This design was run with modified .lib files in place of the original ASAP7 PDK's. Gate delays, capacitances and power were changed (see the excerpt below), so these are not the results of the original ASAP7. The PDK's .lef, .gds and wire RC files are unchanged.

**src/rtl/id_ex_ctrl_if.sv**
```systemverilog
// ID-to-EX control bundle: IF/ID inputs, stall/busy status
// and the registered EX control outputs.
interface id_ex_ctrl_if;
    logic        id_valid;
    logic [31:0] id_instr;
    logic        ex_flush;
    logic        stall_id;
    logic        md_busy;
    logic        ex_valid;
    logic        ex_illegal;
    logic        ex_RegWrite;
    logic        ex_MemWrite;
    logic        ex_MemSign;
    logic        ex_Jump;
    logic        ex_Branch;
    logic        ex_ALUSrc;
    logic        ex_muldiv;
    logic [1:0]  ex_ResultSrc;
    logic [1:0]  ex_MemSize;
    logic [4:0]  ex_ALUControl;
    logic [2:0]  ex_ImmSrc;
    logic [4:0]  ex_rd;
    logic [4:0]  ex_rs1;
    logic [4:0]  ex_rs2;

    modport slave (
        input  id_valid, id_instr, ex_flush,
        output stall_id, md_busy,
        output ex_valid, ex_illegal,
        output ex_RegWrite, ex_MemWrite,
        output ex_MemSign, ex_Jump,
        output ex_Branch, ex_ALUSrc,
        output ex_muldiv, ex_ResultSrc,
        output ex_MemSize, ex_ALUControl,
        output ex_ImmSrc,
        output ex_rd, ex_rs1, ex_rs2
    );

    modport master (
        output id_valid, id_instr, ex_flush,
        input  stall_id, md_busy,
        input  ex_valid, ex_illegal,
        input  ex_RegWrite, ex_MemWrite,
        input  ex_MemSign, ex_Jump,
        input  ex_Branch, ex_ALUSrc,
        input  ex_muldiv, ex_ResultSrc,
        input  ex_MemSize, ex_ALUControl,
        input  ex_ImmSrc,
        input  ex_rd, ex_rs1, ex_rs2
    );
endinterface

```
**src/rtl/id_ex_ctrl_pipe.sv**
```systemverilog
// OTTER decode stage: decodes IF/ID into the ID/EX control
// register with load-use bubbling, flush and MUL/DIV hold.
module id_ex_ctrl_pipe #(
    parameter int ENABLE_M   = 1,
    parameter int MD_LATENCY = 4,
    parameter int CNT_W      = 3
) (
    input logic         CLK,
    input logic         RST,
    id_ex_ctrl_if.slave bus
);
    typedef struct packed {
        logic       valid;
        logic       illegal;
        logic       RegWrite;
        logic       MemWrite;
        logic       MemSign;
        logic       Jump;
        logic       Branch;
        logic       ALUSrc;
        logic       muldiv;
        logic [1:0] ResultSrc;
        logic [1:0] MemSize;
        logic [4:0] ALUControl;
        logic [2:0] ImmSrc;
        logic [4:0] rd;
        logic [4:0] rs1;
        logic [4:0] rs2;
    } ctrl_t;

    localparam bit M_ON = (ENABLE_M != 0);
    localparam logic [CNT_W-1:0] LOAD_CNT =
        CNT_W'(MD_LATENCY - 1);

    ctrl_t            r_ex;
    logic [CNT_W-1:0] r_cnt;

    ctrl_t      w_dec;
    logic [6:0] w_op;
    logic [2:0] w_f3;
    logic       w_md, w_lui, w_auipc, w_jal, w_jalr;
    logic       w_br, w_ld, w_st, w_opi, w_alu, w_mdok;
    logic       w_use1, w_use2, w_lu, w_hold;

    assign w_op   = bus.id_instr[6:0];
    assign w_f3   = bus.id_instr[14:12];
    assign w_md   = bus.id_instr[31:25] == 7'b0000001;
    assign w_lui  = w_op == 7'b0110111;
    assign w_auipc = w_op == 7'b0010111;
    assign w_jal  = w_op == 7'b1101111;
    assign w_jalr = w_op == 7'b1100111;
    assign w_br   = w_op == 7'b1100011;
    assign w_ld   = w_op == 7'b0000011;
    assign w_st   = w_op == 7'b0100011;
    assign w_opi  = w_op == 7'b0010011;
    assign w_alu  = (w_op == 7'b0110011) & !w_md;
    assign w_mdok = (w_op == 7'b0110011) & w_md & M_ON;

    assign w_use1 = !(w_lui | w_auipc | w_jal);
    assign w_use2 = (w_op == 7'b0110011) | w_st | w_br;

    always_comb begin
        w_dec            = '0;
        w_dec.valid      = 1'b1;
        w_dec.MemSign    = bus.id_instr[14];
        w_dec.MemSize    = bus.id_instr[13:12];
        w_dec.rd         = bus.id_instr[11:7];
        w_dec.rs1        = bus.id_instr[19:15];
        w_dec.rs2        = bus.id_instr[24:20];
        unique case (1'b1)
            w_lui: begin
                w_dec.RegWrite   = 1'b1;
                w_dec.ALUSrc     = 1'b1;
                w_dec.ImmSrc     = 3'd4;
                w_dec.ALUControl = 5'b01001;
            end
            w_auipc: begin
                w_dec.RegWrite  = 1'b1;
                w_dec.ResultSrc = 2'd2;
                w_dec.ImmSrc    = 3'd4;
            end
            w_jal: begin
                w_dec.RegWrite  = 1'b1;
                w_dec.Jump      = 1'b1;
                w_dec.ResultSrc = 2'd2;
                w_dec.ImmSrc    = 3'd5;
            end
            w_jalr: begin
                w_dec.RegWrite  = 1'b1;
                w_dec.Jump      = 1'b1;
                w_dec.ALUSrc    = 1'b1;
                w_dec.ResultSrc = 2'd2;
                w_dec.ImmSrc    = 3'd1;
            end
            w_br: begin
                w_dec.Branch     = 1'b1;
                w_dec.ImmSrc     = 3'd3;
                w_dec.ALUControl = {2'b10, w_f3};
            end
            w_ld: begin
                w_dec.RegWrite  = 1'b1;
                w_dec.ALUSrc    = 1'b1;
                w_dec.ResultSrc = 2'd1;
                w_dec.ImmSrc    = 3'd1;
            end
            w_st: begin
                w_dec.MemWrite = 1'b1;
                w_dec.ALUSrc   = 1'b1;
                w_dec.ImmSrc   = 3'd2;
            end
            w_opi: begin
                w_dec.RegWrite   = 1'b1;
                w_dec.ALUSrc     = 1'b1;
                w_dec.ImmSrc     = 3'd1;
                w_dec.ALUControl = {1'b0,
                    (w_f3 == 3'b101) & bus.id_instr[30],
                    w_f3};
            end
            w_alu: begin
                w_dec.RegWrite   = 1'b1;
                w_dec.ALUControl = {1'b0,
                    bus.id_instr[30], w_f3};
            end
            w_mdok: begin
                w_dec.RegWrite   = 1'b1;
                w_dec.muldiv     = 1'b1;
                w_dec.ALUControl = {2'b00, w_f3};
            end
            default: begin
                // Unsupported opcodes reach EX as inert markers
                w_dec         = '0;
                w_dec.valid   = 1'b1;
                w_dec.illegal = 1'b1;
                w_dec.rd      = bus.id_instr[11:7];
                w_dec.rs1     = bus.id_instr[19:15];
                w_dec.rs2     = bus.id_instr[24:20];
            end
        endcase
    end

    assign w_hold = r_cnt != '0;
    assign w_lu = r_ex.valid & (r_ex.ResultSrc == 2'd1)
        & (r_ex.rd != 5'd0) & bus.id_valid
        & ((w_use1 & (w_dec.rs1 == r_ex.rd))
         | (w_use2 & (w_dec.rs2 == r_ex.rd)));

    assign bus.stall_id = !bus.ex_flush & (w_hold | w_lu);
    assign bus.md_busy  = w_hold;

    always_ff @(posedge CLK) begin
        if (RST) begin
            r_ex  <= '0;
            r_cnt <= '0;
        end else if (bus.ex_flush) begin
            r_ex  <= '0;
            r_cnt <= '0;
        end else if (w_hold) begin
            r_cnt <= r_cnt - 1'b1;
        end else if (w_lu | !bus.id_valid) begin
            r_ex <= '0;
        end else begin
            r_ex  <= w_dec;
            r_cnt <= w_dec.muldiv ? LOAD_CNT : '0;
        end
    end

    assign bus.ex_valid      = r_ex.valid;
    assign bus.ex_illegal    = r_ex.illegal;
    assign bus.ex_RegWrite   = r_ex.RegWrite;
    assign bus.ex_MemWrite   = r_ex.MemWrite;
    assign bus.ex_MemSign    = r_ex.MemSign;
    assign bus.ex_Jump       = r_ex.Jump;
    assign bus.ex_Branch     = r_ex.Branch;
    assign bus.ex_ALUSrc     = r_ex.ALUSrc;
    assign bus.ex_muldiv     = r_ex.muldiv;
    assign bus.ex_ResultSrc  = r_ex.ResultSrc;
    assign bus.ex_MemSize    = r_ex.MemSize;
    assign bus.ex_ALUControl = r_ex.ALUControl;
    assign bus.ex_ImmSrc     = r_ex.ImmSrc;
    assign bus.ex_rd         = r_ex.rd;
    assign bus.ex_rs1        = r_ex.rs1;
    assign bus.ex_rs2        = r_ex.rs2;
endmodule

```
**src/flat_wrapper.sv**
```systemverilog
// flat-port wrapper written by rule: the top's interface ports become plain ports
module id_ex_ctrl_pipe_flat 
#(
    parameter int ENABLE_M   = 1,
    parameter int MD_LATENCY = 4,
    parameter int CNT_W      = 3
)
  (CLK, RST, bus_id_valid, bus_id_instr, bus_ex_flush, bus_stall_id, bus_md_busy, bus_ex_valid, bus_ex_illegal, bus_ex_RegWrite, bus_ex_MemWrite, bus_ex_MemSign, bus_ex_Jump, bus_ex_Branch, bus_ex_ALUSrc, bus_ex_muldiv, bus_ex_ResultSrc, bus_ex_MemSize, bus_ex_ALUControl, bus_ex_ImmSrc, bus_ex_rd, bus_ex_rs1, bus_ex_rs2);
  id_ex_ctrl_if bus_i ();
  input logic CLK;
  input logic RST;
  input wire logic [$bits(bus_i.id_valid)-1:0] bus_id_valid;
  input wire logic [$bits(bus_i.id_instr)-1:0] bus_id_instr;
  input wire logic [$bits(bus_i.ex_flush)-1:0] bus_ex_flush;
  output wire logic [$bits(bus_i.stall_id)-1:0] bus_stall_id;
  output wire logic [$bits(bus_i.md_busy)-1:0] bus_md_busy;
  output wire logic [$bits(bus_i.ex_valid)-1:0] bus_ex_valid;
  output wire logic [$bits(bus_i.ex_illegal)-1:0] bus_ex_illegal;
  output wire logic [$bits(bus_i.ex_RegWrite)-1:0] bus_ex_RegWrite;
  output wire logic [$bits(bus_i.ex_MemWrite)-1:0] bus_ex_MemWrite;
  output wire logic [$bits(bus_i.ex_MemSign)-1:0] bus_ex_MemSign;
  output wire logic [$bits(bus_i.ex_Jump)-1:0] bus_ex_Jump;
  output wire logic [$bits(bus_i.ex_Branch)-1:0] bus_ex_Branch;
  output wire logic [$bits(bus_i.ex_ALUSrc)-1:0] bus_ex_ALUSrc;
  output wire logic [$bits(bus_i.ex_muldiv)-1:0] bus_ex_muldiv;
  output wire logic [$bits(bus_i.ex_ResultSrc)-1:0] bus_ex_ResultSrc;
  output wire logic [$bits(bus_i.ex_MemSize)-1:0] bus_ex_MemSize;
  output wire logic [$bits(bus_i.ex_ALUControl)-1:0] bus_ex_ALUControl;
  output wire logic [$bits(bus_i.ex_ImmSrc)-1:0] bus_ex_ImmSrc;
  output wire logic [$bits(bus_i.ex_rd)-1:0] bus_ex_rd;
  output wire logic [$bits(bus_i.ex_rs1)-1:0] bus_ex_rs1;
  output wire logic [$bits(bus_i.ex_rs2)-1:0] bus_ex_rs2;
  assign bus_i.id_valid = bus_id_valid;
  assign bus_i.id_instr = bus_id_instr;
  assign bus_i.ex_flush = bus_ex_flush;
  assign bus_stall_id = bus_i.stall_id;
  assign bus_md_busy = bus_i.md_busy;
  assign bus_ex_valid = bus_i.ex_valid;
  assign bus_ex_illegal = bus_i.ex_illegal;
  assign bus_ex_RegWrite = bus_i.ex_RegWrite;
  assign bus_ex_MemWrite = bus_i.ex_MemWrite;
  assign bus_ex_MemSign = bus_i.ex_MemSign;
  assign bus_ex_Jump = bus_i.ex_Jump;
  assign bus_ex_Branch = bus_i.ex_Branch;
  assign bus_ex_ALUSrc = bus_i.ex_ALUSrc;
  assign bus_ex_muldiv = bus_i.ex_muldiv;
  assign bus_ex_ResultSrc = bus_i.ex_ResultSrc;
  assign bus_ex_MemSize = bus_i.ex_MemSize;
  assign bus_ex_ALUControl = bus_i.ex_ALUControl;
  assign bus_ex_ImmSrc = bus_i.ex_ImmSrc;
  assign bus_ex_rd = bus_i.ex_rd;
  assign bus_ex_rs1 = bus_i.ex_rs1;
  assign bus_ex_rs2 = bus_i.ex_rs2;
  id_ex_ctrl_pipe #(.ENABLE_M(ENABLE_M), .MD_LATENCY(MD_LATENCY), .CNT_W(CNT_W)) u_core (.CLK(CLK), .RST(RST), .bus(bus_i));
endmodule
```
**config.mk**
```make
export PLATFORM = asap7
export DESIGN_NAME = id_ex_ctrl_pipe_flat
export DESIGN_NICKNAME = d
export VERILOG_FILES = /design/src/rtl/id_ex_ctrl_if.sv /design/src/rtl/id_ex_ctrl_pipe.sv /design/src/flat_wrapper.sv
export SDC_FILE = /design/constraint.sdc
export NUM_CORES = 1
export LEC_CHECK = 0
export BUFFER_PORTS_ARGS = -buffer_cell BUFx2_ASAP7_75t_R
export CAP_MARGIN = 5
export CORE_MARGIN = 1.5
export CORE_UTILIZATION = 45
export CORNER = TC
export DETAILED_ROUTE_END_ITERATION = 16
export PLACE_DENSITY = 0.85
export SYNTH_ARGS = -nofsm -noshare
export SYNTH_HDL_FRONTEND = slang
export SYNTH_SLANG_ARGS = --single-unit
export TC_NLDM_LIB_FILES = /design/modified/asap7sc7p5t_AO_RVT_TT_nldm_211120.lib /design/modified/asap7sc7p5t_INVBUF_RVT_TT_nldm_220122.lib /design/modified/asap7sc7p5t_OA_RVT_TT_nldm_211120.lib /design/modified/asap7sc7p5t_SIMPLE_RVT_TT_nldm_211120.lib /design/modified/asap7sc7p5t_SEQ_RVT_TT_nldm_220123.lib
export TNS_END_PERCENT = 100
```
**constraint.sdc**
```tcl
# times in ps, capacitances in fF
create_clock -name CLK -period 375 [get_ports CLK]
set_clock_uncertainty 5 [all_clocks]
set_input_delay 37.5 -clock CLK [delete_from_list [all_inputs] [get_ports CLK]]
set_output_delay 37.5 -clock CLK [all_outputs]
set_load 1 [all_outputs]
```
**asap7_excerpts/config.mk**
```make
# From asap7/config.mk (excerpt)
# A value set with ?= is a default, which the design's own settings replace.
export DONT_USE_CELLS          = *x1p*_ASAP7* *xp*_ASAP7*
export DONT_USE_CELLS          += SDF* ICG*
export IO_PLACER_H             ?= M4
export IO_PLACER_V             ?= M5
export PLACE_DENSITY ?= 0.60
export MIN_ROUTING_LAYER       ?= M2
export MIN_CLK_ROUTING_LAYER   ?= M4
export MAX_ROUTING_LAYER       ?= M7
```
**asap7_excerpts/tech.lef**
```lef
# From asap7/lef/asap7_tech_1x_201209.lef (excerpt)
LAYER M2
  TYPE ROUTING ;
  DIRECTION HORIZONTAL ;
  WIDTH 0.018 ;
  PITCH 0.045 0.036 ;
END M2
LAYER M3
  TYPE ROUTING ;
  DIRECTION VERTICAL ;
  PITCH 0.036 ;
  WIDTH 0.018 ;
END M3
LAYER M4
  TYPE ROUTING ;
  DIRECTION HORIZONTAL ;
  PITCH 0.048 ;
  WIDTH 0.024 ;
END M4
LAYER M5
  TYPE ROUTING ;
  DIRECTION VERTICAL ;
  PITCH 0.048 ;
  WIDTH 0.024 ;
END M5
LAYER M6
  TYPE ROUTING ;
  DIRECTION HORIZONTAL ;
  PITCH 0.064 ;
  WIDTH 0.032 ;
END M6
LAYER M7
  TYPE ROUTING ;
  DIRECTION VERTICAL ;
  PITCH 0.064 ;
  WIDTH 0.032 ;
  TYPE ROUTING ;
  DIRECTION VERTICAL ;
END M7
# From asap7/lef/asap7sc7p5t_28_R_1x_220121a.lef (excerpt)
SITE asap7sc7p5t
  CLASS CORE ;
  SIZE 0.054 BY 0.270 ;
END asap7sc7p5t
```
**asap7_excerpts/setRC.tcl**
```tcl
# From asap7/setRC.tcl (excerpt)
# kohm/um and fF/um, for estimates until the routed wires are extracted.
set_layer_rc -layer M2 -resistance 4.62311E-02 -capacitance 1.84542E-01
set_layer_rc -layer M3 -resistance 3.63251E-02 -capacitance 1.53955E-01
set_layer_rc -layer M4 -resistance 2.03083E-02 -capacitance 1.89434E-01
set_layer_rc -layer M5 -resistance 1.93005E-02 -capacitance 1.71593E-01
set_layer_rc -layer M6 -resistance 1.18619E-02 -capacitance 1.76146E-01
set_layer_rc -layer M7 -resistance 1.25311E-02 -capacitance 1.47030E-01
set_wire_rc -signal -resistance 3.23151E-02 -capacitance 1.73323E-01
set_wire_rc -clock -resistance 5.13971E-02 -capacitance 1.44549E-01
```
**asap7_excerpts/modified/cells.lib**
```liberty
/* modified .lib (not the original values) */
/* An excerpt, not the whole library; the values are the modified ones that the flow read. It holds,
   for a selection of cell families, the type with the most instances after synthesis of run 1. Some
   cells of the worst setup path after layout of run 1 are included. Delay tables are given for some
   arcs of that path, cut to the rows and columns near its slews and loads. Of an arc's conditions,
   only those that set its delay on the path are kept. The other tables are samples, cut to their
   first index points. Units and nominal conditions, the same in each file, are given once. Other
   cells, attributes and tables are omitted. */
/* /design/modified/asap7sc7p5t_AO_RVT_TT_nldm_211120.lib (modified) */
library (asap7sc7p5t_AO_RVT_TT_nldm_211120) {
  delay_model : table_lookup;
  capacitive_load_unit (1,ff);
  leakage_power_unit : "1pW";
  time_unit : "1ps";
  voltage_unit : "1V";
  nom_voltage : 0.7;
  lu_table_template (delay_template_7x7_x1) {
    variable_1 : input_net_transition;
    variable_2 : total_output_net_capacitance;
  }
  power_lut_template (power_template_7x7_x1) {
    variable_1 : input_transition_time;
    variable_2 : total_output_net_capacitance;
  }
  cell (AO32x1_ASAP7_75t_R) {
    area : 0.11664;
    leakage_power () {
      value : 104.674;
    }
    pin (Y) {
      direction : output;
      function : "(A1 * A2 * A3) + (B1 * B2)";
      internal_power () {
        related_pin : "B2";
        when : "(!A1 * !A2 * !A3 * B1)";
        rise_power (power_template_7x7_x1) {
          index_1 ("5, 10, 20");
          index_2 ("0.72, 1.44, 2.88");
          values ( \
            "0.0503392, 0.0521649, 0.054046", \
            "0.0491024, 0.0509071, 0.0528357", \
            "0.0472046, 0.0485526, 0.049978" \
          );
        }
      }
    }
    pin (A1) {
      direction : input;
      capacitance : 0.507423;
      rise_capacitance : 0.503496;
      fall_capacitance : 0.507423;
    }
    pin (A2) {
      direction : input;
      capacitance : 0.421041;
      rise_capacitance : 0.421041;
      fall_capacitance : 0.417314;
    }
    pin (A3) {
      direction : input;
      capacitance : 0.46998;
      rise_capacitance : 0.46998;
      fall_capacitance : 0.465662;
    }
    pin (B1) {
      direction : input;
      capacitance : 0.447482;
      rise_capacitance : 0.447482;
      fall_capacitance : 0.447467;
    }
    pin (B2) {
      direction : input;
      capacitance : 0.405144;
      rise_capacitance : 0.405144;
      fall_capacitance : 0.399429;
    }
  }
  cell (AOI21x1_ASAP7_75t_R) {
    area : 0.11664;
    pin (Y) {
      direction : output;
      function : "(!A1 * !B) + (!A2 * !B)";
      timing () {
        related_pin : "A2";
        timing_sense : negative_unate;
        timing_type : combinational;
        cell_rise (delay_template_7x7_x1) {
          index_1 ("10, 20, 40");
          index_2 ("0.72, 1.44");
          values ( \
            "19.0645, 23.7615", \
            "23.1507, 28.1583", \
            "28.9893, 35.024" \
          );
        }
      }
    }
    pin (A1) {
      direction : input;
      capacitance : 1.12365;
      rise_capacitance : 1.10982;
      fall_capacitance : 1.12365;
    }
    pin (A2) {
      direction : input;
      capacitance : 0.972922;
      rise_capacitance : 0.972922;
      fall_capacitance : 0.97209;
    }
    pin (B) {
      direction : input;
      capacitance : 1.14571;
      rise_capacitance : 1.14571;
      fall_capacitance : 1.14372;
    }
  }
}
/* /design/modified/asap7sc7p5t_INVBUF_RVT_TT_nldm_220122.lib (modified) */
library (asap7sc7p5t_INVBUF_RVT_TT_nldm_211120) {
  lu_table_template (delay_template_7x7_x1) {
    variable_1 : input_net_transition;
    variable_2 : total_output_net_capacitance;
  }
  cell (BUFx2_ASAP7_75t_R) {
    area : 0.0729;
    leakage_power () {
      value : 128.24;
    }
    pin (Y) {
      direction : output;
      function : "A";
    }
    pin (A) {
      direction : input;
      capacitance : 0.512908;
      rise_capacitance : 0.512908;
      fall_capacitance : 0.512861;
    }
  }
  cell (BUFx3_ASAP7_75t_R) {
    area : 0.08748;
    pin (Y) {
      direction : output;
      function : "A";
      timing () {
        related_pin : "A";
        timing_sense : positive_unate;
        timing_type : combinational;
        cell_rise (delay_template_7x7_x1) {
          index_1 ("10, 20, 40");
          index_2 ("1.44, 2.88, 5.76");
          values ( \
            "21.2139, 24.1838, 29.415", \
            "25.2951, 28.2355, 33.4316", \
            "31.7776, 34.8056, 40.0886" \
          );
        }
      }
    }
    pin (A) {
      direction : input;
      capacitance : 0.604406;
      rise_capacitance : 0.604406;
      fall_capacitance : 0.604383;
    }
  }
  cell (INVx1_ASAP7_75t_R) {
    area : 0.04374;
    leakage_power () {
      value : 32.7416;
    }
    pin (Y) {
      direction : output;
      function : "!A";
      timing () {
        related_pin : "A";
        timing_sense : negative_unate;
        timing_type : combinational;
        cell_rise (delay_template_7x7_x1) {
          index_1 ("5, 10");
          index_2 ("0.72, 1.44");
          values ( \
            "7.32158, 10.4317", \
            "9.22132, 12.3129" \
          );
        }
      }
    }
    pin (A) {
      direction : input;
      capacitance : 0.483544;
      rise_capacitance : 0.483544;
      fall_capacitance : 0.483325;
    }
  }
}
/* /design/modified/asap7sc7p5t_OA_RVT_TT_nldm_211120.lib (modified) */
library (asap7sc7p5t_OA_RVT_TT_nldm_211120) {
  lu_table_template (delay_template_7x7_x1) {
    variable_1 : input_net_transition;
    variable_2 : total_output_net_capacitance;
  }
  cell (OA21x2_ASAP7_75t_R) {
    area : 0.10206;
    leakage_power () {
      value : 108.471;
    }
    pin (Y) {
      direction : output;
      function : "(A1 * B) + (A2 * B)";
    }
    pin (A1) {
      direction : input;
      capacitance : 0.576871;
      rise_capacitance : 0.569031;
      fall_capacitance : 0.576871;
    }
    pin (A2) {
      direction : input;
      capacitance : 0.608287;
      rise_capacitance : 0.607281;
      fall_capacitance : 0.608287;
    }
    pin (B) {
      direction : input;
      capacitance : 0.59556;
      rise_capacitance : 0.59556;
      fall_capacitance : 0.587715;
    }
  }
  cell (OA33x2_ASAP7_75t_R) {
    area : 0.1458;
    pin (Y) {
      direction : output;
      function : "(A1 * B1) + (A1 * B2) + (A1 * B3) + (A2 * B1) + (A2 * B2) + (A2 * B3) + (A3 * B1) + (A3 * B2) + (A3 * B3)";
      timing () {
        related_pin : "A2";
        timing_sense : positive_unate;
        timing_type : combinational;
        when : "(!A1 * !A3 * B1 * B2 * !B3)";
        cell_fall (delay_template_7x7_x1) {
          index_1 ("10, 20, 40, 80");
          index_2 ("1.44, 2.88");
          values ( \
            "47.2588, 52.3778", \
            "50.0588, 55.1736", \
            "55.7902, 60.8989", \
            "66.0272, 71.2924" \
          );
        }
      }
    }
    pin (A1) {
      direction : input;
      capacitance : 0.536383;
      rise_capacitance : 0.535248;
      fall_capacitance : 0.536383;
    }
    pin (A2) {
      direction : input;
      capacitance : 0.505263;
      rise_capacitance : 0.505088;
      fall_capacitance : 0.505263;
    }
    pin (A3) {
      direction : input;
      capacitance : 0.572459;
      rise_capacitance : 0.572459;
      fall_capacitance : 0.564018;
    }
    pin (B1) {
      direction : input;
      capacitance : 0.570816;
      rise_capacitance : 0.563892;
      fall_capacitance : 0.570816;
    }
    pin (B2) {
      direction : input;
      capacitance : 0.550656;
      rise_capacitance : 0.544052;
      fall_capacitance : 0.550656;
    }
    pin (B3) {
      direction : input;
      capacitance : 0.608471;
      rise_capacitance : 0.608471;
      fall_capacitance : 0.608459;
    }
  }
}
/* /design/modified/asap7sc7p5t_SIMPLE_RVT_TT_nldm_211120.lib (modified) */
library (asap7sc7p5t_SIMPLE_RVT_TT_nldm_211120) {
  lu_table_template (delay_template_7x7_x1) {
    variable_1 : input_net_transition;
    variable_2 : total_output_net_capacitance;
  }
  power_lut_template (power_template_7x7_x1) {
    variable_1 : input_transition_time;
    variable_2 : total_output_net_capacitance;
  }
  cell (AND2x2_ASAP7_75t_R) {
    area : 0.08748;
    leakage_power () {
      value : 118.331;
    }
    pin (Y) {
      direction : output;
      function : "(A * B)";
      timing () {
        related_pin : "A";
        timing_sense : positive_unate;
        timing_type : combinational;
        cell_rise (delay_template_7x7_x1) {
          index_1 ("5, 10, 20");
          index_2 ("1.44, 2.88");
          values ( \
            "26.4892, 31.3737", \
            "28.1403, 33.0102", \
            "31.2873, 36.1488" \
          );
        }
      }
      internal_power () {
        related_pin : "B";
        rise_power (power_template_7x7_x1) {
          index_1 ("5, 10, 20");
          index_2 ("1.44, 2.88, 5.76");
          values ( \
            "0.117315, 0.122626, 0.128064", \
            "0.115049, 0.120302, 0.125865", \
            "0.110967, 0.114016, 0.118867" \
          );
        }
      }
    }
    pin (A) {
      direction : input;
      capacitance : 0.546158;
      rise_capacitance : 0.546158;
      fall_capacitance : 0.531216;
    }
    pin (B) {
      direction : input;
      capacitance : 0.594744;
      rise_capacitance : 0.594408;
      fall_capacitance : 0.594744;
    }
  }
  cell (NAND2x1_ASAP7_75t_R) {
    area : 0.08748;
    leakage_power () {
      value : 49.2672;
    }
    pin (Y) {
      direction : output;
      function : "(!A) + (!B)";
      timing () {
        related_pin : "A";
        timing_sense : negative_unate;
        timing_type : combinational;
        cell_rise (delay_template_7x7_x1) {
          index_1 ("5, 10");
          index_2 ("0.72, 1.44");
          values ( \
            "9.6507, 12.4074", \
            "11.246, 14.0932" \
          );
        }
      }
    }
    pin (A) {
      direction : input;
      capacitance : 0.762441;
      rise_capacitance : 0.762441;
      fall_capacitance : 0.734558;
    }
    pin (B) {
      direction : input;
      capacitance : 0.762555;
      rise_capacitance : 0.761409;
      fall_capacitance : 0.762555;
    }
  }
  cell (NOR2x1_ASAP7_75t_R) {
    area : 0.08748;
    leakage_power () {
      value : 53.3408;
    }
    pin (Y) {
      direction : output;
      function : "(!A * !B)";
      timing () {
        related_pin : "A";
        timing_sense : negative_unate;
        timing_type : combinational;
        cell_rise (delay_template_7x7_x1) {
          index_1 ("5, 10");
          index_2 ("0.72, 1.44");
          values ( \
            "12.7247, 16.5714", \
            "14.7862, 18.6633" \
          );
        }
      }
    }
    pin (A) {
      direction : input;
      capacitance : 0.951292;
      rise_capacitance : 0.915556;
      fall_capacitance : 0.951292;
    }
    pin (B) {
      direction : input;
      capacitance : 0.966321;
      rise_capacitance : 0.966321;
      fall_capacitance : 0.963974;
    }
  }
  cell (OR3x1_ASAP7_75t_R) {
    area : 0.08748;
    leakage_power () {
      value : 69.1505;
    }
    pin (Y) {
      direction : output;
      function : "(A) + (B) + (C)";
    }
    pin (A) {
      direction : input;
      capacitance : 0.455462;
      rise_capacitance : 0.455462;
      fall_capacitance : 0.453847;
    }
    pin (B) {
      direction : input;
      capacitance : 0.425858;
      rise_capacitance : 0.417142;
      fall_capacitance : 0.425858;
    }
    pin (C) {
      direction : input;
      capacitance : 0.426078;
      rise_capacitance : 0.416549;
      fall_capacitance : 0.426078;
    }
  }
  cell (OR5x1_ASAP7_75t_R) {
    area : 0.11664;
    pin (Y) {
      direction : output;
      function : "(A) + (B) + (C) + (D) + (E)";
      timing () {
        related_pin : "E";
        timing_sense : positive_unate;
        timing_type : combinational;
        cell_fall (delay_template_7x7_x1) {
          index_1 ("10, 20, 40, 80");
          index_2 ("0.72, 1.44");
          values ( \
            "69.7951, 76.5765", \
            "72.6222, 79.4113", \
            "77.4681, 84.2778", \
            "84.7389, 91.6746" \
          );
        }
      }
    }
    pin (A) {
      direction : input;
      capacitance : 0.397829;
      rise_capacitance : 0.397829;
      fall_capacitance : 0.396779;
    }
    pin (B) {
      direction : input;
      capacitance : 0.361644;
      rise_capacitance : 0.35278;
      fall_capacitance : 0.361644;
    }
    pin (C) {
      direction : input;
      capacitance : 0.360365;
      rise_capacitance : 0.351247;
      fall_capacitance : 0.360365;
    }
    pin (D) {
      direction : input;
      capacitance : 0.36085;
      rise_capacitance : 0.351922;
      fall_capacitance : 0.36085;
    }
    pin (E) {
      direction : input;
      capacitance : 0.389577;
      rise_capacitance : 0.380002;
      fall_capacitance : 0.389577;
    }
  }
  cell (XNOR2x1_ASAP7_75t_R) {
    area : 0.17496;
    pin (Y) {
      direction : output;
      function : "(A * B) + (!A * !B)";
      timing () {
        related_pin : "A";
        timing_sense : positive_unate;
        timing_type : combinational;
        when : "B";
        cell_fall (delay_template_7x7_x1) {
          index_1 ("10, 20");
          index_2 ("0.72, 1.44, 2.88");
          values ( \
            "26.1789, 29.1886, 34.8679", \
            "30.5963, 33.6803, 39.3552" \
          );
        }
      }
    }
    pin (A) {
      direction : input;
      capacitance : 1.32202;
      rise_capacitance : 1.29313;
      fall_capacitance : 1.32202;
    }
    pin (B) {
      direction : input;
      capacitance : 1.31922;
      rise_capacitance : 1.30973;
      fall_capacitance : 1.31922;
    }
  }
  cell (XNOR2x2_ASAP7_75t_R) {
    area : 0.16038;
    leakage_power () {
      value : 189.23;
    }
    pin (Y) {
      direction : output;
      function : "(A * B) + (!A * !B)";
    }
    pin (A) {
      direction : input;
      capacitance : 0.84621;
      rise_capacitance : 0.842502;
      fall_capacitance : 0.84621;
    }
    pin (B) {
      direction : input;
      capacitance : 0.818103;
      rise_capacitance : 0.818103;
      fall_capacitance : 0.72712;
    }
  }
}
/* /design/modified/asap7sc7p5t_SEQ_RVT_TT_nldm_220123.lib (modified) */
library (asap7sc7p5t_SEQ_RVT_TT_nldm_220123) {
  lu_table_template (delay_template_7x7) {
    variable_1 : input_net_transition;
    variable_2 : total_output_net_capacitance;
  }
  power_lut_template (passive_power_template_7x1) {
    variable_1 : input_transition_time;
  }
  cell (DFFHQNx1_ASAP7_75t_R) {
    area : 0.2916;
    leakage_power () {
      value : 140.14;
    }
    pin (QN) {
      direction : output;
      function : "IQN";
      timing () {
        related_pin : "CLK";
        timing_sense : non_unate;
        timing_type : rising_edge;
        cell_fall (delay_template_7x7) {
          index_1 ("40, 80");
          index_2 ("2.88, 5.76");
          values ( \
            "93.24, 109.899", \
            "103.613, 120.282" \
          );
        }
      }
    }
    pin (CLK) {
      direction : input;
      capacitance : 0.531704;
      rise_capacitance : 0.531403;
      fall_capacitance : 0.531704;
      internal_power () {
        when : "(!D * !QN)";
        fall_power (passive_power_template_7x1) {
          index_1 ("5, 10, 20");
          values ( \
            "0.384471, 0.382171, 0.378219" \
          );
        }
      }
    }
    pin (D) {
      direction : input;
      capacitance : 0.625881;
      rise_capacitance : 0.625881;
      fall_capacitance : 0.622391;
    }
    ff (IQN,IQNN) {
      clocked_on : "CLK";
      next_state : "!D";
    }
  }
}
```
# results with the modified .lib
Word-level counts from Yosys, hierarchy flattened --
Index checks and enable logic that the tools add are counted.
Cells by class: add/sub/neg operators 1, eq/ne operators 15, muxes and demuxes 16, bitwise operators 17, reduce and logical (&&, ||, !) cells 14
Operators with widths (number):
- $mux W36 | 1
- $pmux W5 S5 | 1
- $eq A7 B6 Y1 const B | 3
- $eq A7 B7 Y1 const B | 3
- $pmux W3 S5 | 1
- $eq A7 B5 Y1 const B | 2
- $and A1 B1 Y1 | 10
- $eq A5 B5 Y1 | 2
- $reduce_or A10 Y1 | 1
- $mux W1 | 8
- $reduce_or A8 Y1 | 1
- $eq A7 B1 Y1 const B | 1
- $eq A7 B2 Y1 const B | 1
- $or A1 B1 Y1 | 7
- $mux W3 | 2
- $reduce_or A2 Y1 | 3
- $reduce_or A3 Y1 | 2
- $reduce_bool A5 Y1 | 1
- $reduce_or A5 Y1 | 1
- $logic_not A1 Y1 | 4
- $mux W2 | 2
- $pmux W2 S2 | 1
- $eq A3 B3 Y1 const B | 1
- $reduce_bool A3 Y1 | 1
- other kinds (3) | 3
Storage, ports and cells: register bits after elaboration 39, bits of input ports 36

Depth between registers and ports, before layout --
Gate-level depths: netlist of run 1.
depth in word-level cells 10, depth in mapped cells 7

Least setup slack after synthesis of run 1 --
No wires, ideal clock.
path type register -> register, from reg u_core.r_ex (netlist bit u_core.bus.ex_rd[4]), to reg u_core.r_ex (netlist bit u_core.bus.ex_Branch), library setup time 11.2 ps, arrival time 389.3 ps, setup slack -30.5 ps, cell stages (with the launch flop) 7, buffers on the path 1, cell sequence DFFHQNx1 XNOR2x2 OR4x1 OR5x1 AND4x2 BUFx6f AO32x1
Between the ends: cells in the longest elaborated chain, start to end 6, elaborated cells between the ends (all ways) 11, classes of those cells 2 x eq/ne; 1 x mux; 7 x bitwise; 1 x reduce/logical
RTL lines:
- start, declared | line id_ex_ctrl_pipe.sv:35 | ctrl_t r_ex;
- start signal, assigned | line id_ex_ctrl_pipe.sv:162 | r_ex <= w_dec;
- $eq A5 B5 Y1, or another cell as far along | line id_ex_ctrl_pipe.sv:144 | & ((w_use1 & (w_dec.rs1 == r_ex.rd))
- $and A1 B1 Y1 (on tied branches) | line id_ex_ctrl_pipe.sv:144, id_ex_ctrl_pipe.sv:143, id_ex_ctrl_pipe.sv:145
- $or A1 B1 Y1 / $and A1 B1 Y1 (equally long branches) | line id_ex_ctrl_pipe.sv:145, id_ex_ctrl_pipe.sv:143
- $and A1 B1 Y1 * | line id_ex_ctrl_pipe.sv:144
- $or A1 B1 Y1 * | line id_ex_ctrl_pipe.sv:159 | end else if (w_lu | !bus.id_valid) begin
- $mux W36 * | line id_ex_ctrl_pipe.sv:159
Mark *: on every way between the ends. The rest lies on a longest branch, timed or not. A chain may end at the register's enable or synchronous reset.

Worst setup path after layout of run 1 --
from reg u_core.r_ex (netlist bit u_core.bus.ex_rd[1]), to out bus_stall_id
Between the ends: cells in the longest elaborated chain, start to end 6, elaborated cells between the ends (all ways) 11, classes of those cells 2 x eq/ne; 8 x bitwise; 1 x reduce/logical
RTL lines:
- $eq A5 B5 Y1, or another cell as far along | line id_ex_ctrl_pipe.sv:144
- $and A1 B1 Y1 (on tied branches) | line id_ex_ctrl_pipe.sv:144, id_ex_ctrl_pipe.sv:143, id_ex_ctrl_pipe.sv:145
- $or A1 B1 Y1 / $and A1 B1 Y1 (equally long branches) | line id_ex_ctrl_pipe.sv:145, id_ex_ctrl_pipe.sv:143
- $and A1 B1 Y1 * | line id_ex_ctrl_pipe.sv:144
- $or A1 B1 Y1 * | line id_ex_ctrl_pipe.sv:147 | assign bus.stall_id = !bus.ex_flush & (w_hold | w_lu);
- $and A1 B1 Y1 * | line id_ex_ctrl_pipe.sv:147
- end, declared | line flat_wrapper.sv:15 | output wire logic [$bits(bus_i.stall_id)-1:0] bus_stall_id;
Marks and branches as above.

Cells and area after synthesis of run 1, for the excerpt's cell types --
Cells by type:
- INVx1 | number 43, total area 1.881 um^2
- DFFHQNx1 | number 38, total area 11.081 um^2
- AO32x1 | number 30, total area 3.499 um^2
- AND2x2 | number 28, total area 2.449 um^2
- BUFx2 | number 13, total area 0.948 um^2
- XNOR2x2 | number 7, total area 1.123 um^2
- NOR2x1 | number 6, total area 0.525 um^2
- OR3x1 | number 5, total area 0.437 um^2
- XNOR2x1 | number 4, total area 0.700 um^2
- OR5x1 | number 4, total area 0.467 um^2
- OA21x2 | number 2, total area 0.204 um^2
- NAND2x1 | number 2, total area 0.175 um^2
- OA33x2 | number 1, total area 0.146 um^2
- AOI21x1 | number 1, total area 0.117 um^2
- other types (15) | number 49, total area 5.468 um^2
- all cells | number 233, total area 29.218 um^2

Slew, load and delay along the final worst setup path of run 1 --
With extracted wires. A load is pins plus wire; the timer also models wire resistance, so a delay can differ from the table's value at that load.
Launch: path type register -> output, clock arrival at the launching flip-flop 68.0 ps
Arc by arc:
- DFFHQNx1 | arc CLK -> QN, transitions rise -> fall, wire delay to the input 0.0 ps, slew at the input 47.9 ps, output load 3.62 fF, cell delay 99.4 ps, output arrival 167.3 ps
- BUFx3 | arc A -> Y, transitions fall -> fall, wire delay to the input 0.3 ps, slew at the input 54.7 ps, output load 1.65 fF, cell delay 39.3 ps, output arrival 206.9 ps
- XNOR2x1 | arc A -> Y, transitions fall -> fall, wire delay to the input 0.2 ps, slew at the input 12.7 ps, output load 1.37 fF, cell delay 30.1 ps, output arrival 237.2 ps
- OR5x1 | arc E -> Y, transitions fall -> fall, wire delay to the input 0.1 ps, slew at the input 20.9 ps, output load 1.04 fF, cell delay 75.8 ps, output arrival 313.2 ps
- OA33x2 | arc A2 -> Y, transitions fall -> fall, wire delay to the input 0.2 ps, slew at the input 27.7 ps, output load 2.03 fF, cell delay 54.2 ps, output arrival 367.5 ps
- AOI21x1 | arc A2 -> Y, transitions fall -> rise, wire delay to the input 0.3 ps, slew at the input 22.0 ps, output load 0.72 fF, cell delay 23.7 ps, output arrival 391.6 ps
- BUFx3 | arc A -> Y, transitions rise -> rise, wire delay to the input 0.1 ps, slew at the input 25.7 ps, output load 1.20 fF, cell delay 26.6 ps, output arrival 418.3 ps
At the end point: arrival time 418.4 ps, required time 332.5 ps, setup slack -85.9 ps

# results with the modified .lib
==> results.ini, run 1 <==
[detailed_routing]
routed_via_density = 6.68
dr_wl_m3_um = 363
antenna_left = 0
wl_m4_um = 96
num_vias = 2533
drt-total-wl_um = 749
drt_pass1_iterations = 2
wl_m2_um = 252
drc = 0
post_drt_wl_per_cell_um = 1.98
drt_iter0_markers = 92

[cts]
cts.clk_slew.worst_paths_ps = 48
clock_sinks = 38
cts_tree = done
clkLatencyLatePin_ps = 68
numCtsBuffers = 5
cts-root-buf = BUFx2
clock_path_buffers = 2
h-tree-depth = 2

[die]
rows = 29
core_area_um2 = 62.6
initial_core_util_pct = 46.7
die_x_um = 11.1
ioPinCount = 74
die_y_um = 11.1
die-area_um2 = 122

[synth]
netlist.top_cell.by_area = DFFHQNx1
netlist_instances = 233
ys_ff_latch = 38
ys_seq_area_share_pct = 37.9
syn_avg_cell_area_um2 = 0.125
synth_top_area_share_pct = 37.9
yosys_warnings = 1
async_flop_share_pct = 0
synthTopCellsByArea = DFFHQNx1, AO32x1, AND2x2
synth.most_common_cell = INVx1
synth_nets = 269
synth_cell_type_count = 29
synth_ff_type = DFFHQNx1
synthTopCellsByCount = INVx1, DFFHQNx1, AO32x1, AND2x2, BUFx2
syn_area_um2 = 29.2

[sta]
whs_ps = 13.3
rsz0062_at_grt = true
hold_viol = 0
slew_headroom_pct = 66.0
tightest_slew_ps = 109
period_share_pct = 123
drv_slew = 0
setup-violations-final = 37
fmax_ghz = 2.17
tns_ps = -2401
min_period_ps = 461
setup_slack_ps = -85.9

[pwr]
total_power_uw = 181
total_leakage_power_nw = 29.8
cellPowerDensity_nw_per_um2 = 4740
ir_worst_vdd_v = 0.00168

[layout]
layoutNonFillerInstCount = 379
area_growth_pct = 31.0
antenna_cells = 0
fin_nets = 356
drive_above_1_share_pct = 49.5

[setup_path]
start_kind = flop
cp_max_fo = 4
ff2ff_path_depth = 7
worstSetupEndpointType = output pin
worstReg2RegStart = u_core.bus.ex_rd[3]
worstReg2RegEnd = u_core.bus.ex_ALUControl[2]
worstSetupPathType = reg -> out
arrival_ps = 418
worstPathRequired_ps = 333
r2r_setup_slack_ps = -77

[flow_run]
drv_cap = 0

[placement]
port_buffers = 73
dp.final_hpwl_um = 566
place_congestion = 0.554
dp.cells = 360

[global_routing]
gr-total-overflow = 0
grt_pass1_vias = 2428
grt_max_degree = 70
grt_pass1_wl_um = 1160
grtUsageTotal_pct = 7.39

[min_path]
hold_end = u_core.bus.ex_rd[1]
holdCritStartpoint = bus_id_instr[8]
hold_path.class = in -> reg
whs_path_depth = 3

[run_status]
status = complete, but fails checks
violations = negative setup slack

per-stage QoR:
step	area, um^2	util [%]	setup slack [ps]
floorplan	29.2	-	-18.4
global placement	36.1	57.6	-39.0
detailed placement	36.1	57.6	-45.4
CTS	38.3	61.3	-85.1
global route	38.3	61.2	-96.8
finish	38.3	61.2	-85.9
cell usage in the layout (no fill, tap or decap):
cell / n
BUFx2: 77
INVx1: 42
DFFHQNx1: 38
AO32x1: 30
AND2x2: 28
BUFx3: 16
AND3x1: 10
BUFx6f: 9
AO21x1: 8
XNOR2x2: 7
NOR2x1: 6
OR3x1: 5
AO33x2: 5
AND5x1: 4
XNOR2x1: 4
OR5x1: 4
OR2x2: 3
AND4x1: 3
OR4x1: 3
NAND2x1: 2
AND4x2: 2
OA21x2: 2
BUFx4: 2
AND3x2: 1
INVx3: 1
INVx2: 1
OA33x2: 1
AOI21x1: 1
AND2x4: 1
AO222x2: 1
AO211x2: 1
AO22x1: 1
AOI211x1: 1
BUFx16f: 1
registers in the layout, indices dropped and copies added, names as in the netlist, 2 cells and up:
register and cells:
u_core.bus.ex_ResultSrc 2, u_core.bus.ex_rd 5, u_core.bus.ex_rs1 5, u_core.bus.ex_MemSize 2
u_core.bus.ex_ALUControl 4, u_core.bus.ex_rs2 5, u_core.bus.ex_ImmSrc 3, u_core.r_cnt 3
how the worst max path moves through the flow:
stage,cells past startpoint,to,startpoint
floorplan,6,u_core.bus.ex_Branch,u_core.bus.ex_rd[3]
global placement,6,u_core.bus.ex_rs2[3],u_core.bus.ex_rd[3]
detailed placement,6,u_core.bus.ex_rs1[4],u_core.bus.ex_rd[3]
CTS,6,bus_stall_id,u_core.bus.ex_rd[1]
global route,6,bus_stall_id,u_core.bus.ex_rd[1]
finish,6,bus_stall_id,u_core.bus.ex_rd[1]
worst max-delay path: stages (launching register included):
cell      delay [ps]
DFFHQNx1          99
BUFx3             39
XNOR2x1           30
OR5x1             76
OA33x2            54
AOI21x1           24
BUFx3             27
repair_timing:
action                                  CTS  global route
hold buffers                              0             0
resized for setup                        13             4
endpoints found under the setup margin   39            39
setup buffers                             9             1
pin swaps                                 9             6
cloned                                    3             0
cell type report:
cell class	count	area [um^2]
clock buffers	8	0.889
fillers	314	24.3
inverters	44	1.97
multi-input cells	134	14.7
flip-flops and latches	38	11.1
well taps	58	1.69
repair buffers	97	7.96
kinds of logic after synthesis:
| logic type | synth area share [%] |
|---|---|
| AO/OA/AOI/OAI | 20.9 |
| AND/OR/NAND/NOR | 23.1 |
| XOR/XNOR | 6.24 |
| flip-flops | 37.9 |
| buffers and inverters | 11.9 |
where the power goes:
group / switching, mW / internal [mW]
Clock: 0.0426 / 0.0277
Sequential: 0.000813 / 0.0808
Combinational: 0.0172 / 0.0122
routing by layer:
layer	vias up	track usage [%]	share of wire, %
M4	40	3.59	13
M1	997	-	-
M7	-	0	0
M5	0	2.63	4.8
M2	1294	14.7	34
M3	202	15.1	48
M6	0	0	0
Note: power is estimated with default switching activity, not from simulation.
==> run 2: changes to the inputs <==
--- a/config.mk
+++ b/config.mk
@@ -7,11 +7,14 @@
 export LEC_CHECK = 0
 export BUFFER_PORTS_ARGS = -buffer_cell BUFx2_ASAP7_75t_R
 export CAP_MARGIN = 5
+export CORE_ASPECT_RATIO = 0.75
 export CORE_MARGIN = 1.5
 export CORE_UTILIZATION = 45
 export CORNER = TC
+export CTS_CLUSTER_SIZE = 8
 export DETAILED_ROUTE_END_ITERATION = 16
 export PLACE_DENSITY = 0.85
+export REMOVE_ABC_BUFFERS = 1
 export SYNTH_ARGS = -nofsm -noshare
 export SYNTH_HDL_FRONTEND = slang
 export SYNTH_SLANG_ARGS = --single-unit
# results with the modified .lib
==> run 2 against run 1 <==
Compared with the run above:
- the run still ends with negative setup slack unresolved
- via count about the same
- clock power down 15%
- sequential share of layout area up 0.48 points
- global-route usage fell by 0.43 points
- hold slack lost 1.1 ps
- critical endpoint unchanged
- highest routed layer unchanged
==> results.ini, run 2 (synthesized netlist as in run 1, its figures left out) <==
[die]
rows = 25
initial_core_util_pct = 46.6
die_x_um = 12.3
die-area_um2 = 123
ioPinCount = 74
core_area_um2 = 62.7
die_y_um = 9.98

[sta]
whs_ps = 12.2
drv_slew = 0
hold_viol = 0
rsz0062_at_grt = true
tns_ps = -2232
setup_slack_ps = -76.1
slew_headroom_pct = 66.1
period_share_pct = 120
setup-violations-final = 37
tightest_slew_ps = 108
fmax_ghz = 2.22
min_period_ps = 451

[detailed_routing]
drc = 0
wl_m4_um = 101
highest-signal-layer = M5
routed_via_density = 6.81
dr_wl_m3_um = 297
drt_iter0_markers = 106
drt_pass1_iterations = 4
post_drt_wl_per_cell_um = 1.92
drt-total-wl_um = 713
antenna_left = 0
wl_m2_um = 282
num_vias = 2535

[setup_path]
worstSetupPathType = reg -> out
path_cells = AND5x1, OR3x1, OR3x1, OA33x2, AOI21x1, BUFx3
critPathSlowestCell = DFFHQNx1
crit_buf_inv = 1
critPathMostFrequentCell = OR3x1
cp_top_family = simple AND/OR/NAND/NOR gates
cp_max_fo = 3
critPathMaxStageDelay_ps = 94
worstPathRequired_ps = 333
start_kind = flop
arrival_ps = 409
worstSetupEndpointType = output pin

[pwr]
internal_power_uw = 110
ir_worst_vdd_v = 0.00160
cellPowerDensity_nw_per_um2 = 4530
sw_frac_of_total_pct = 35.2
total_leakage_power_nw = 29.0
clkPwrFrac_pct = 35.3
p_switching_uw = 60.0
combPwrFrac_pct = 16.9
pwr-share-seq_pct = 47.9

[cts]
clkLatencyLatePin_ps = 68
clock_path_buffers = 2
h-tree-depth = 2
cts.clk_slew.worst_paths_ps = 48
numCtsBuffers = 5
cts-root-buf = BUFx2
cts_tree = done
hold_buffers = 0
clock_sinks = 38

[placement]
placed_area_um2 = 36.4
port_buffers = 73
place_congestion = 0.502
dp.final_hpwl_um = 555
pre_cts_ws_ps = -56.5

[global_routing]
gr-total-overflow = 0
grtUsageTotal_pct = 6.96
grt_pass1_vias = 2366
grt_max_degree = 70
grt_pass1_wl_um = 1120

[layout]
antenna_cells = 0
final_common_cell = BUFx2
fin_nets = 357
area_growth_pct = 28.8
final_cell_mix = BUFx2, INVx1, DFFHQNx1
drive_above_1_share_pct = 49.7
design_area_um2 = 37.6

[min_path]
hold_path.class = in -> reg

[flow_run]
drv_cap = 0

[run_status]
status = complete, but fails checks
violations = negative setup slack

==> run 2: cell types whose count changed in the layout (fill, tap and decap cells not counted), sizes merged <==
cell	previous run	this run
AND4	5	6
BUF	105	104
INV	44	45
==> run 2: stage by stage <==
step | util, % | power (mW) | instances
final | 60.0 | 0.170 | 372
after global routing | 60.0 | 0.175 | 372
after CTS | 59.5 | 0.170 | 369
after detailed placement | 58.0 | 0.113 | 358
after global placement | 58.0 | 0.113 | 358
after floorplan | - | 0.0993 | 216
==> run 2: worst register-to-register path, stage by stage (launching register included) <==
cell	delay, ps
DFFHQNx1	94
BUFx3	39
XNOR2x1	30
OR5x1	71
OR4x1	70
AND4x2	46
BUFx6f	35
AO32x1	59
==> run 2: area by class of cell <==
type                            instances  area [um^2]
Clock buffer                            7        0.612
Clock inverter                          1       0.0729
Fill cell                             361         25.0
Inverter                               44         1.95
Multi-Input combinational cell        135         14.8
Sequential cell                        38         11.1
Tap cell                               50         1.46
Timing Repair Buffer                   97         7.67
==> run 2: power by group through the flow <==
stage | combinational [mW] | sequential (mW) | clock, mW
after CTS | 0.0285 | 0.0816 | 0.0604
after detailed placement | 0.0279 | 0.0855 | 0
after global routing | 0.0306 | 0.0817 | 0.0630
after global placement | 0.0274 | 0.0854 | 0
final | 0.0287 | 0.0816 | 0.0601
after floorplan | 0.0139 | 0.0854 | 0
==> run 2: layer usage <==
| metal | vias to the layer above | global-route usage (%) |
|---|---|---|
| M1 | 1001 | - |
| M2 | 1308 | 16.7 |
| M3 | 187 | 12.0 |
| M4 | 39 | 3.39 |
| M5 | 0 | 1.94 |
| M6 | 0 | 0 |
| M7 | - | 0 |
==> run 2: worst paths after layout <==
kind,from,endpoint,slack (ps),depth (start not counted)
setup / recovery,u_core.bus.ex_rd[2],bus_stall_id,-76,6
hold / removal,bus_id_instr[12],u_core.bus.ex_MemSize[0],12,3
setup reg to reg,u_core.bus.ex_rd[2],u_core.bus.ex_rd[4],-74,7
hold reg to reg,u_core.r_cnt[2],u_core.r_cnt[2],71,1
==> run 2: repair_timing <==
item	in CTS	in global routing
gates resized for setup	1	3
cloned	0	1
setup buffers	3	2
setup endpoints to repair	39	38
pin swaps	1	1
